--- config.mk ---
export PLATFORM = ihp-sg13g2
export DESIGN_NAME = tt_um_priority_event_fifo_flat
export DESIGN_NICKNAME = d
export VERILOG_FILES = /design/src/rtl/tt_um_priority_event_fifo_if.sv /design/src/rtl/tt_um_priority_event_fifo.sv /design/src/flat_wrapper.sv
export SDC_FILE = /design/constraint.sdc
export NUM_CORES = 1
export LEC_CHECK = 0
export ABC_AREA = 1
export BUFFER_PORTS_ARGS = -buffer_cell sg13g2_buf_2
export CAP_MARGIN = 20
export CORE_ASPECT_RATIO = 2
export CORE_UTILIZATION = 47
export CTS_BUF_LIST = sg13g2_buf_2
export CTS_CLUSTER_DIAMETER = 120
export DETAILED_ROUTE_END_ITERATION = 8
export GPL_TIMING_DRIVEN = 0
export PLACE_DENSITY_LB_ADDON = 0.15
export SLEW_MARGIN = 20
export SYNTH_ARGS = -nofsm -noshare
export SYNTH_HDL_FRONTEND = slang
export SYNTH_SLANG_ARGS = --single-unit
--- constraint.sdc ---
create_clock -name clk -period 3.15 [get_ports clk]
set_clock_uncertainty 0.05 [all_clocks]
set_input_delay 0.63 -clock clk [delete_from_list [all_inputs] [get_ports clk]]
set_output_delay 0.63 -clock clk [all_outputs]
set_load 0.05 [all_outputs]
--- src/rtl/tt_um_priority_event_fifo_if.sv ---
// Pin bundle between the encoder/host side and the event FIFO.
// The master drives inputs; the slave (FIFO) drives outputs.
interface tt_um_priority_event_fifo_if;
  logic       ena;
  logic [7:0] ui_in;
  logic [7:0] uio_in;
  logic [7:0] uo_out;
  logic [7:0] uio_out;
  logic [7:0] uio_oe;

  modport master (
    output ena,
    output ui_in,
    output uio_in,
    input  uo_out,
    input  uio_out,
    input  uio_oe
  );

  modport slave (
    input  ena,
    input  ui_in,
    input  uio_in,
    output uo_out,
    output uio_out,
    output uio_oe
  );
endinterface

--- src/rtl/tt_um_priority_event_fifo.sv ---
// Priority-change event FIFO: queues each new winning encoder index
// and lets the host drain the history with a synchronised pop strobe.
module tt_um_priority_event_fifo #(
  parameter int         DEPTH     = 8,
  parameter logic [7:0] IDLE_CODE = 8'hF0
) (
  input logic                       clk,
  input logic                       rst_n,
  tt_um_priority_event_fifo_if.slave bus
);

  localparam int         PW       = $clog2(DEPTH);
  localparam logic [3:0] FULL_CNT = 4'(DEPTH);

  logic [7:0]    code_q;
  logic [7:0]    code_prev;
  logic [1:0]    sync1;
  logic [1:0]    sync2;
  logic [1:0]    sync3;
  logic [3:0]    mem [DEPTH];
  logic [PW-1:0] rd_ptr;
  logic [PW-1:0] wr_ptr;
  logic [3:0]    count;
  logic          ovf;
  logic          unf;
  logic          bad;

  logic       valid;
  logic       push_req;
  logic       bad_now;
  logic       pop_req;
  logic       clr_req;
  logic       is_full;
  logic       is_empty;
  logic       do_push;
  logic       do_pop;
  logic [3:0] head;
  logic       unused_pins;

  assign valid    = code_q[7:4] == 4'h0;
  assign push_req = valid && (code_q != code_prev);
  assign bad_now  = !valid && (code_q != IDLE_CODE);
  assign pop_req  = sync2[0] & ~sync3[0];
  assign clr_req  = sync2[1] & ~sync3[1];
  assign is_full  = count == FULL_CNT;
  assign is_empty = count == 4'd0;
  // When full, a concurrent pop frees the slot the push lands in.
  assign do_push  = push_req && (!is_full || pop_req);
  assign do_pop   = pop_req && !is_empty;

  // Sample the encoder code and synchronise the host strobes.
  always_ff @(posedge clk or negedge rst_n) begin
    if (!rst_n) begin
      code_q    <= IDLE_CODE;
      code_prev <= IDLE_CODE;
      sync1     <= 2'b00;
      sync2     <= 2'b00;
      sync3     <= 2'b00;
    end else begin
      code_q    <= bus.ui_in;
      code_prev <= clr_req ? IDLE_CODE : code_q;
      sync1     <= bus.uio_in[1:0];
      sync2     <= sync1;
      sync3     <= sync2;
    end
  end

  // FIFO storage, pointers, occupancy and sticky status flags.
  always_ff @(posedge clk or negedge rst_n) begin
    if (!rst_n) begin
      for (int i = 0; i < DEPTH; i++) mem[i] <= 4'h0;
      rd_ptr <= '0;
      wr_ptr <= '0;
      count  <= 4'd0;
      ovf    <= 1'b0;
      unf    <= 1'b0;
      bad    <= 1'b0;
    end else if (clr_req) begin
      rd_ptr <= '0;
      wr_ptr <= '0;
      count  <= 4'd0;
      ovf    <= 1'b0;
      unf    <= 1'b0;
      bad    <= 1'b0;
    end else begin
      if (do_push) begin
        mem[wr_ptr] <= code_q[3:0];
        wr_ptr      <= wr_ptr + PW'(1);
      end
      if (do_pop) rd_ptr <= rd_ptr + PW'(1);
      if (do_push && !do_pop) count <= count + 4'd1;
      else if (do_pop && !do_push) count <= count - 4'd1;
      if (push_req && is_full && !pop_req) ovf <= 1'b1;
      if (pop_req && is_empty) unf <= 1'b1;
      if (bad_now) bad <= 1'b1;
    end
  end

  assign head = is_empty ? 4'h0 : mem[rd_ptr];

  assign bus.uo_out  = {bad, ovf, is_full, !is_empty, head};
  assign bus.uio_out = {1'b0, count, unf, 2'b00};
  assign bus.uio_oe  = 8'hFC;

  assign unused_pins = &{1'b0, bus.ena, bus.uio_in[7:2]};

endmodule

--- src/flat_wrapper.sv ---
// flat-port wrapper written by rule: the top's interface ports become plain ports
module tt_um_priority_event_fifo_flat 
#(
  parameter int         DEPTH     = 8,
  parameter logic [7:0] IDLE_CODE = 8'hF0
)
  (clk, rst_n, bus_ena, bus_ui_in, bus_uio_in, bus_uo_out, bus_uio_out, bus_uio_oe);
  tt_um_priority_event_fifo_if bus_i ();
  input logic clk;
  input logic rst_n;
  input wire logic [$bits(bus_i.ena)-1:0] bus_ena;
  input wire logic [$bits(bus_i.ui_in)-1:0] bus_ui_in;
  input wire logic [$bits(bus_i.uio_in)-1:0] bus_uio_in;
  output wire logic [$bits(bus_i.uo_out)-1:0] bus_uo_out;
  output wire logic [$bits(bus_i.uio_out)-1:0] bus_uio_out;
  output wire logic [$bits(bus_i.uio_oe)-1:0] bus_uio_oe;
  assign bus_i.ena = bus_ena;
  assign bus_i.ui_in = bus_ui_in;
  assign bus_i.uio_in = bus_uio_in;
  assign bus_uo_out = bus_i.uo_out;
  assign bus_uio_out = bus_i.uio_out;
  assign bus_uio_oe = bus_i.uio_oe;
  tt_um_priority_event_fifo #(.DEPTH(DEPTH), .IDLE_CODE(IDLE_CODE)) u_core (.clk(clk), .rst_n(rst_n), .bus(bus_i));
endmodule
; Word-level counts from Yosys, hierarchy flattened
; Cells that the tools add are included.
[word_totals]
ff_bits = 67
ramBits = 0
input_bits = 19
latch_bits = 0
romBits = 0
mem_count = 0
[classes]
magnitude_cmp = 3
div_mod_pow = 0
mux = 21
mul = 0
reduce_logical = 26
shift = 0
bitwise = 7
n_eq_ne = 3
add_sub_neg = 4
[op_table]
columns = op, count
row1 = 32-bit bitwise mux, 1
row2 = 4-bit 2-to-1 mux, 7
row3 = 4-bit binary-select mux with 3-bit select, 1
row4 = 4-bit demux with 3-bit select, 1
row5 = 3-bit 2-to-1 mux, 4
row6 = 1-bit logical AND, 10
row7 = 2-bit nonzero test, 5
row8 = "4-bit greater-or-equal comparator, second input constant", 2
row9 = 4-bit logical NOT, 2
row10 = 8-bit 2-to-1 mux, 1
row11 = 8-bit inequality test, 1
row12 = "8-bit inequality test, second input constant", 1
row13 = 3-bit NOT with 4-bit output, 2
row14 = "3-bit by 1-bit adder with 3-bit output, second input constant", 2
row15 = 1-bit logical NOT, 6
row16 = 1-bit 2-to-1 mux, 6
row17 = "4-bit by 1-bit adder with 4-bit output, second input constant", 1
row18 = "4-bit == test, second input constant", 1
row19 = "4-bit by 1-bit < comparator with 1-bit output, second input constant", 1
row20 = "4-bit by 1-bit subtractor with 4-bit output, second input constant", 1
row21 = 1-bit NOT, 3
row22 = 3-bit nonzero test, 1
row23 = 1-bit AND, 2
row24 = 2-bit AND reduction, 1
row25 = 1-bit logical OR, 1

; Longest topological paths before layout
; Gate-level depths: netlist of the first run.
[logic_depth]
ltp_word = 9
depth_mapped = 14
depth_no_buf = 14

; Least setup slack after synthesis of the first run
; OpenSTA, ideal clock, no wires.
[synth_path]
kind = reg2out
startpoint = reg u_core.count[2]
endpoint = out bus_uo_out[0]
arrival_ns = 1.182
n_path_buf = 0
slack_ns = 1.288
stages_incl_launch_ff = 5
cell_sequence = dfrbpq_1 > inv_1 > nand3_1 > inv_1 > a21oi_1
[synth_via]
elab_chain_cells = 2
[synth_lines]
columns = element, line_no
row1 = start: declaration, tt_um_priority_event_fifo.sv:23  ; logic [3:0] count;
row2 = start signal: assignment, tt_um_priority_event_fifo.sv:91  ; if (do_push && !do_pop) count <= count + 4'd1;
row3 = start signal: assignment, tt_um_priority_event_fifo.sv:92  ; else if (do_pop && !do_push) count <= count - 4'd1;
row4 = 4-bit logical NOT, tt_um_priority_event_fifo.sv:46  ; assign is_empty = count == 4'd0;
row5 = 4-bit 2-to-1 mux, tt_um_priority_event_fifo.sv:99  ; assign head = is_empty ? 4'h0 : mem[rd_ptr];
row6 = end: declaration, flat_wrapper.sv:14  ; output wire logic [$bits(bus_i.uo_out)-1:0] bus_uo_out;
; Every way passes these cells.

; Worst setup path in the final report of the first run
[layout_path]
startpoint = reg u_core.rd_ptr[0]
endpoint = out bus_uo_out[2]
[layout_via]
elab_chain_cells = 5
[layout_lines]
columns = element, line_no
row1 = start: declaration, tt_um_priority_event_fifo.sv:21  ; logic [PW-1:0] rd_ptr;
row2 = start signal: assignment, tt_um_priority_event_fifo.sv:90  ; if (do_pop) rd_ptr <= rd_ptr + PW'(1);
row3 = 3-bit NOT with 4-bit output (implied by the code), tt_um_priority_event_fifo.sv:99
row4 = 4-bit binary-select mux with 3-bit select, tt_um_priority_event_fifo.sv:99
row5 = 4-bit 2-to-1 mux (implied by the code) (2 in series), tt_um_priority_event_fifo.sv:99
row6 = 4-bit 2-to-1 mux, tt_um_priority_event_fifo.sv:99
; Every way passes these cells. The select of a mux whose other input is x is not followed.

==> results of run 1 <==
layout make-up:
class	instances	area [um^2]
clock inverter	13	70.8
multi-input combinational	204	1870
buffer	25	227
timing repair buffer	45	370
clock buffer	17	154
inverter	42	229
fill	672	5330
tie	11	79.8
sequential	67	3280
flip-flops by register name, summed over array words and instances (netlist names):
name and count:
u_core.ovf 1, u_core.mem 32, u_core.unf 1, u_core.sync1 2, u_core.wr_ptr 3, u_core.sync2 2
u_core.code_q 8, u_core.bad 1, u_core.rd_ptr 3, u_core.count 4, u_core.sync3 2, u_core.code_prev 8
stage by stage:
step | setup slack [ns] | instances | hold slack, ns | cell area [um^2]
2_1_floorplan | 1.29 | 349 | 0.134 | 5680
3_3_place_gp | 1.36 | 373 | 0.134 | 5900
3_5_place_dp | 1.27 | 394 | 0.137 | 6050
4_1_cts | 0.885 | 424 | 0.154 | 6280
5_1_grt | 0.727 | 424 | 0.157 | 6280
6_report | 0.893 | 424 | 0.153 | 6280
worst max-delay path: stages (launching register included):
cell,delay (ns)
dfrbpq_1,0.23
inv_1,0.08
buf_1,0.16
nor2_1,0.24
a221oi_1,0.13
or2_1,0.15
a21oi_1,0.08
buf_2,0.17
metal layers:
layer | up-vias | global-route usage, % | wire length (um)
Metal1 | 1283 | - | -
Metal2 | 1092 | 20.0 | 6300
Metal3 | 26 | 9.62 | 3740
Metal4 | 0 | 0 | 107
Metal5 | - | 0 | 0
worst max path at each step:
stage	end	from	depth (start not counted)	slack, ns
6_report	bus_uo_out[2]	u_core.rd_ptr[0]	7	0.89
5_1_grt	bus_uo_out[2]	u_core.rd_ptr[0]	7	0.73
4_1_cts	bus_uo_out[2]	u_core.rd_ptr[0]	7	0.88
3_5_place_dp	bus_uo_out[2]	u_core.rd_ptr[0]	7	1.27
3_3_place_gp	bus_uo_out[2]	u_core.rd_ptr[0]	6	1.36
2_1_floorplan	bus_uo_out[0]	u_core.count[2]	4	1.29
kinds of logic (layout without fill, tap and decap cells):
kind of cell	count (synthesis)	in the layout	share of synthesized area [%]
muxes	4	4	1.29
DFF	67	67	58.4
AOI/OAI and AO/OA	73	73	12.3
xor gates and xnor gates	9	9	2.32
other	2	11	0.258
and+or+nand+nor	118	118	17.3
buffers and inverters	67	142	8.10
power groups by stage:
stage	Sequential, mW	Clock, mW	Combinational, mW
finish	1.28	0.313	0.411
global route	1.29	0.362	0.448
CTS	1.28	0.321	0.413
detailed placement	1.30	0	0.410
global placement	1.30	0	0.397
floorplan	1.33	0	0.256
layout by cell type, fill, tap and decap left out:
cell type,count
tielo,5
nor2_2,4
nor2_1,20
a221oi_1,2
nor3_1,6
buf_2,42
nand4_1,2
buf_1,39
nand2_2,3
a21o_1,4
o21ai_1,48
nand3_1,15
or2_1,1
nor4_1,1
xnor2_1,9
buf_4,6
a21oi_1,17
tiehi,6
dfrbpq_1,67
nor4_2,1
and2_1,1
mux2_1,4
nor2b_1,1
nand2b_1,12
nand2_1,51
inv_1,55
a22oi_1,2
==> metrics.md, run 1 <==
| Metric | Value |
|---|---|
| # diodes | 0 |
| Peak ir drop on the vdd network | 0.00235 V |
| Static leakage power | 356 nW |
| Routability-driven placement congestion ratio | 0.502 |
| Power per Cell Area | 320 nW/um^2 |
| Placement Rows | 40 |
| GRT Residual Overflow | 0 |
| Initial core utilization | 48.4% |
| Ports | 43 |
| Actual transition at the worst max-transition pin | 0.292 ns |
| Height of the die | 190 um |
| Origin of the worst min-delay path | u_core.sync1[1] |
| Worst slew slack as a fraction of its limit | 88.4% |
| Share of the core filled with cells in the final layout | 54.1% |
| H-tree level count | 4 |
| Violations in the final reports | fanout limit |
| Clock transition at the registers of the reported paths | 0.07 ns |
| Final setup viols | 0 |
| CTS hold repair buffers | 0 |
| Share of total power in the clock network | 15.6% |
| Most frequent cell after synthesis | dfrbpq_1 |
| Aggregate routed wire length | 10.1 mm |
| # Max-Cap Violations | 0 |
| Beginning of the worst register-to-register path | u_core.code_q[6] |
| Startpoint class of the critical path | flop |
| Count of buffers added by post-CTS timing repair for setup | 0 |
| Width of the chip | 112 um |
| Reg2reg path depth | 9 |
| Sum of negative setup slack | 0 ns |
| Destination of the worst hold path | u_core.sync2[1] |
| Hpwl dp | 7.83 mm |
| Detailed router's first-iteration violation count | 129 |
| Crit. End Element | output port |
| Maximum clock frequency | 443 MHz |
| Worst R2R Setup Slack | 1.62 ns |
| Post-CTS Resized | 0 |
| Tap cell count | 0 |
| Outcome | finished with violations |
| Time the final worst path needs with I/O delays and setup | 2.26 ns |
| Number of different library cells in the post-synthesis netlist | 27 |
| Average via count per standard cell | 5.66 |
| Sequential share of power | 63.9% |
| Data arrival time of the critical path | 1.58 ns |
| Routed len/inst | 23.9 um |
| End of the worst register-to-register path | u_core.mem[19] |
| Power share of the combinational group | 20.5% |
| Biggest area contributors in the synthesized netlist | dfrbpq_1, o21ai_1, nand2_1 |
| Mapped Area | 5620 um^2 |
| Portion of the clock cycle consumed by the worst path in the final layout | 71.7% |
| All-layer global routing usage | 7.12% |
| Number of buffers on the longest clock path | 2 |
| DRC | 0 |
| Net Switching | 0.519 mW |
| Library cell occupying the most area in the post-synthesis netlist | dfrbpq_1 |
| Initial DRT Pass Iterations | 4 |
| Standard cell core area | 11600 um^2 |
| Post-route antenna net violation count | 0 |
| Worst min-delay path category | flop to flop |
| Die area | 21300 um^2 |
| Data required time of the worst path | 2.47 ns |
| Proportion of layout cells with a drive suffix above 1 | 13.2% |
| Total of flip-flops plus latches after synthesis | 67 |
| Count of buffers from port buffering | 24 |
| Power after layout | 2.01 mW |
| Number of nets in the layout | 432 |
| Count of synthesis-stage warnings from yosys | 1 |
| Synthesized area per cell | 16.5 um^2 |
| WHS Path Cells | 0 |
| Vias in the first global route | 2423 |
| Setup CP Type | flop to output port |
| Number of max-fanout violations in the final report | 1 |
| Clock buffer count from CTS | 17 |
| Final hold violations | 0 |
| Most frequent cells after synthesis | dfrbpq_1, nand2_1, o21ai_1 |
| Switching share of power | 25.9% |
| Synth Flop Type | dfrbpq_1 |
| Total vias in the final route | 2401 |
| Root buffer cell | buf_2 |
| Antenna violations before repair | 0 |
| TritonCTS clock tree | done |
| Wire length of the first global-routing pass | 15.8 mm |
| Final-report max-slew violation count | 0 |
| Unrepaired setup endpoints after global routing | false |
| Number of instances in the synthesized netlist | 340 |
| Yosys top cell area share | 58.4% |
| Maximum number of pins on one net before global-route repair | 17 |
| Internal cell power | 1.49 mW |
| P&R area growth vs syn | 11.8% |
| Clock latency of the later-clocked register in the worst-skew pair | 0.33 ns |
| CTS Sinks | 67 |
| Largest fanout of any net on the critical path | 8 |
| Register area share after synthesis | 58.4% |
No activity file was read; power rests on OpenSTA's default activity.
==> run 2, diff against run 1 <==
clock period = 1.95 ns   (was 3.15 ns; I/O delays follow)
==> run 2 against run 1 <==
Compared with the run above:
- the run still ends with fanout limit unresolved
- first-iteration DRC count up 6.2%
- total power rose by 63%
- critical path depth increased by 2
- clock-buffer cell count unchanged
- sequential power increased by 62%
- wire length rose by 0.23%
- final cell count up 0.47%
- combinational power increased by 67%
- register-to-register slack worse by 1.2 ns
- worst setup slack worse by 0.74 ns
- die area is the same
- critical path type unchanged
- largest cell class unchanged
==> metrics.md, run 2 (same netlist as run 1, synthesis figures left out) <==
| Metric | Value |
|---|---|
| Standard cell core area | 11600 um^2 (unchanged) |
| Pre-CTS WS | 0.307 ns (-0.960 ns) |
| Power per Cell Area | 516 nW/um^2 (+61%) |
| CTS hold repair buffers | 0 (unchanged) |
| Largest fanout of any net on the critical path | 8 (unchanged) |
| Post-route Metal2 wirelength | 6.00 mm (-4.8%) |
| Clock buffer count from CTS | 17 (unchanged) |
| FILL cells | 672 (unchanged) |
| Largest registers in the final layout | u_core.mem (32), u_core.code_prev (8), u_core.code_q (8) |
| DRC | 0 (unchanged) |
| Ports | 43 (unchanged) |
| Routed len/inst | 23.9 um (-0.24%) |
| # Max-Cap Violations | 0 (unchanged) |
| # diodes | 0 (unchanged) |
| Detailed router's first-iteration violation count | 137 (+6.2%) |
| Final setup viols | 0 (unchanged) |
| Violations in the final reports | fanout limit |
| Data arrival time of the critical path | 1.36 ns (-0.22 ns) |
| Crit. End Element | output port |
| Number of nets in the layout | 434 (+0.46%) |
| Proportion of layout cells with a drive suffix above 1 | 14.6% (+1.3 points) |
| Metal3 wire len | 3.76 mm (+0.64%) |
| Time the final worst path needs with I/O delays and setup | 1.80 ns |
| Placement Rows | 40 (unchanged) |
| Antenna violations before repair | 0 (unchanged) |
| Startpoint class of the critical path | flop |
| Tap cell count | 0 (unchanged) |
| Number of buffers on the longest clock path | 2 (unchanged) |
| Start point of the critical path | u_core.rd_ptr[0] |
| Number of flip-flops in the largest register | 32 (unchanged) |
| Setup CP Type | flop to output port |
| Maximum number of pins on one net before global-route repair | 17 (unchanged) |
| Register with the highest flop count | u_core.mem |
| All-layer global routing usage | 7.12% (about the same) |
| GRT Residual Overflow | 0 (unchanged) |
| Routability-driven placement congestion ratio | 0.502 (unchanged) |
| Most used cells in the layout excluding fill and tap cells | dfrbpq_1, inv_1, nand2_1 |
| Initial core utilization | 48.4% (unchanged) |
| Metal4 layer wire length in the routed design | 406 um (+280%) |
| Hpwl dp | 7.83 mm (unchanged) |
| Sum of negative setup slack | 0 ns (unchanged) |
| Data required time of the worst path | 1.51 ns (-0.96 ns) |
| Peak ir drop on the vdd network | 0.00379 V (+62%) |
| Vias in the first global route | 2423 (unchanged) |
| Height of the die | 190 um (unchanged) |
| Actual transition at the worst max-transition pin | 0.295 ns (+0.00290 ns) |
| Most common cell after layout, fill and taps aside | dfrbpq_1 |
| Wire length of the first global-routing pass | 15.8 mm (+0.14%) |
| Post-route antenna net violation count | 0 (unchanged) |
| Unrepaired setup endpoints after global routing | false |
| H-tree level count | 4 (unchanged) |
| Bufs and invs on worst path | 4 (+1) |
| Worst min-delay path category | primary input to flop |
| Maximum clock frequency | 556 MHz |
| Initial DRT Pass Iterations | 4 (unchanged) |
| Clock latency of the later-clocked register in the worst-skew pair | 0.33 ns (about the same) |
| Number of max-fanout violations in the final report | 1 (unchanged) |
| Origin of the worst min-delay path | bus_uio_in[0] |
| Peak per-stage delay on the critical path | 0.22 ns (-0.02 ns) |
| Portion of the clock cycle consumed by the worst path in the final layout | 92.3% |
| Outcome | finished with violations |
| Critical path's top delay family | buffers and inverters |
| PnR worst setup slack | 0.151 ns (-0.742 ns) |
| Final-report max-slew violation count | 0 (unchanged) |
| Library cell contributing the largest single delay on the critical path | dfrbpq_2 |
| Count of buffers from port buffering | 24 (unchanged) |
| Final cell count without fillers | 426 (+0.47%) |
| Cell breakdown of the critical path | inv_1, buf_2, nor2_2, buf_1, o21ai_1, a21oi_1, nor2_1, a21oi_1, buf_4 |
| Total vias in the final route | 2406 (+0.21%) |
| Worst R2R Setup Slack | 0.42 ns (-1.20 ns) |
| Most prevalent standard cell on the critical path | a21oi_1 |
| Aggregate routed wire length | 10.2 mm (+0.23%) |
| Average via count per standard cell | 5.65 (-0.26%) |
| Static leakage power | 354 nW (-0.63%) |
| CTS Sinks | 67 (unchanged) |
| Worst slew slack as a fraction of its limit | 88.2% (-0.12 points) |
| P&R area growth vs syn | 12.6% |
| Cell Count Post-Placement | 394 (unchanged) |
| Width of the chip | 112 um (unchanged) |
| Clock transition at the registers of the reported paths | 0.06 ns (about the same) |
| Final hold violations | 0 (unchanged) |
| Beginning of the worst register-to-register path | u_core.code_q[6] |
| Root buffer cell | buf_2 |
| Die area | 21300 um^2 (unchanged) |
| TritonCTS clock tree | done |
[run 2: per-stage QoR]
stage	total power, mW	instance area, um^2	utilization [%]	hold slack [ns]
after floorplan	2.56	5680	-	0.134
after global placement	2.74	5900	50.8	0.134
after detailed placement	2.77	6050	52.1	0.137
after CTS	3.26	6280	54.1	0.0775
after global routing	3.42	6330	54.5	0.0330
final	3.27	6330	54.5	0.0977
[run 2: where the power goes]
group          internal, mW  switching (mW)
clock                 0.189           0.315
sequential             2.01          0.0662
combinational         0.228           0.458
[run 2: cell type report]
class / instances / area (um^2) / area share [%]
buffer: 25 / 227 / 3.58
clock buffer: 17 / 154 / 2.44
clock inverter: 13 / 70.8 / 1.12
inverter: 42 / 230 / 3.64
multi-input combinational: 204 / 1870 / 29.6
sequential: 67 / 3280 / 51.9
tie: 11 / 79.8 / 1.26
timing repair buffer: 47 / 412 / 6.51
[run 2: worst reg2reg max path, delay by kind of cell, from the launching register on]
kind | cells | stage delay (ns)
buf+inv | 3 | 0.26
simple gates | 5 | 0.79
compound gates | 1 | 0.09
flops | 1 | 0.20
[run 2: worst paths after layout]
path                                         to  cells after the start
worst max-delay path              bus_uo_out[1]                      9
worst min-delay path            u_core.sync1[0]                      1
worst max register to register   u_core.mem[19]                      9
worst min register to register  u_core.sync2[1]                      0
max in group asynchronous        u_core.mem[19]                      5
min in group asynchronous        u_core.mem[31]                      3
[run 2: per-layer routing]
metal	GRT usage (%)	share of wire (%)
Metal2	20.0	59
Metal5	0	0
Metal3	9.62	37
Metal4	0	4.0
[run 2: repair_timing]
item	CTS	global route
endpoints found under the setup margin	2	4
pin swaps	0	1
resized for setup	1	9
setup buffers	0	2
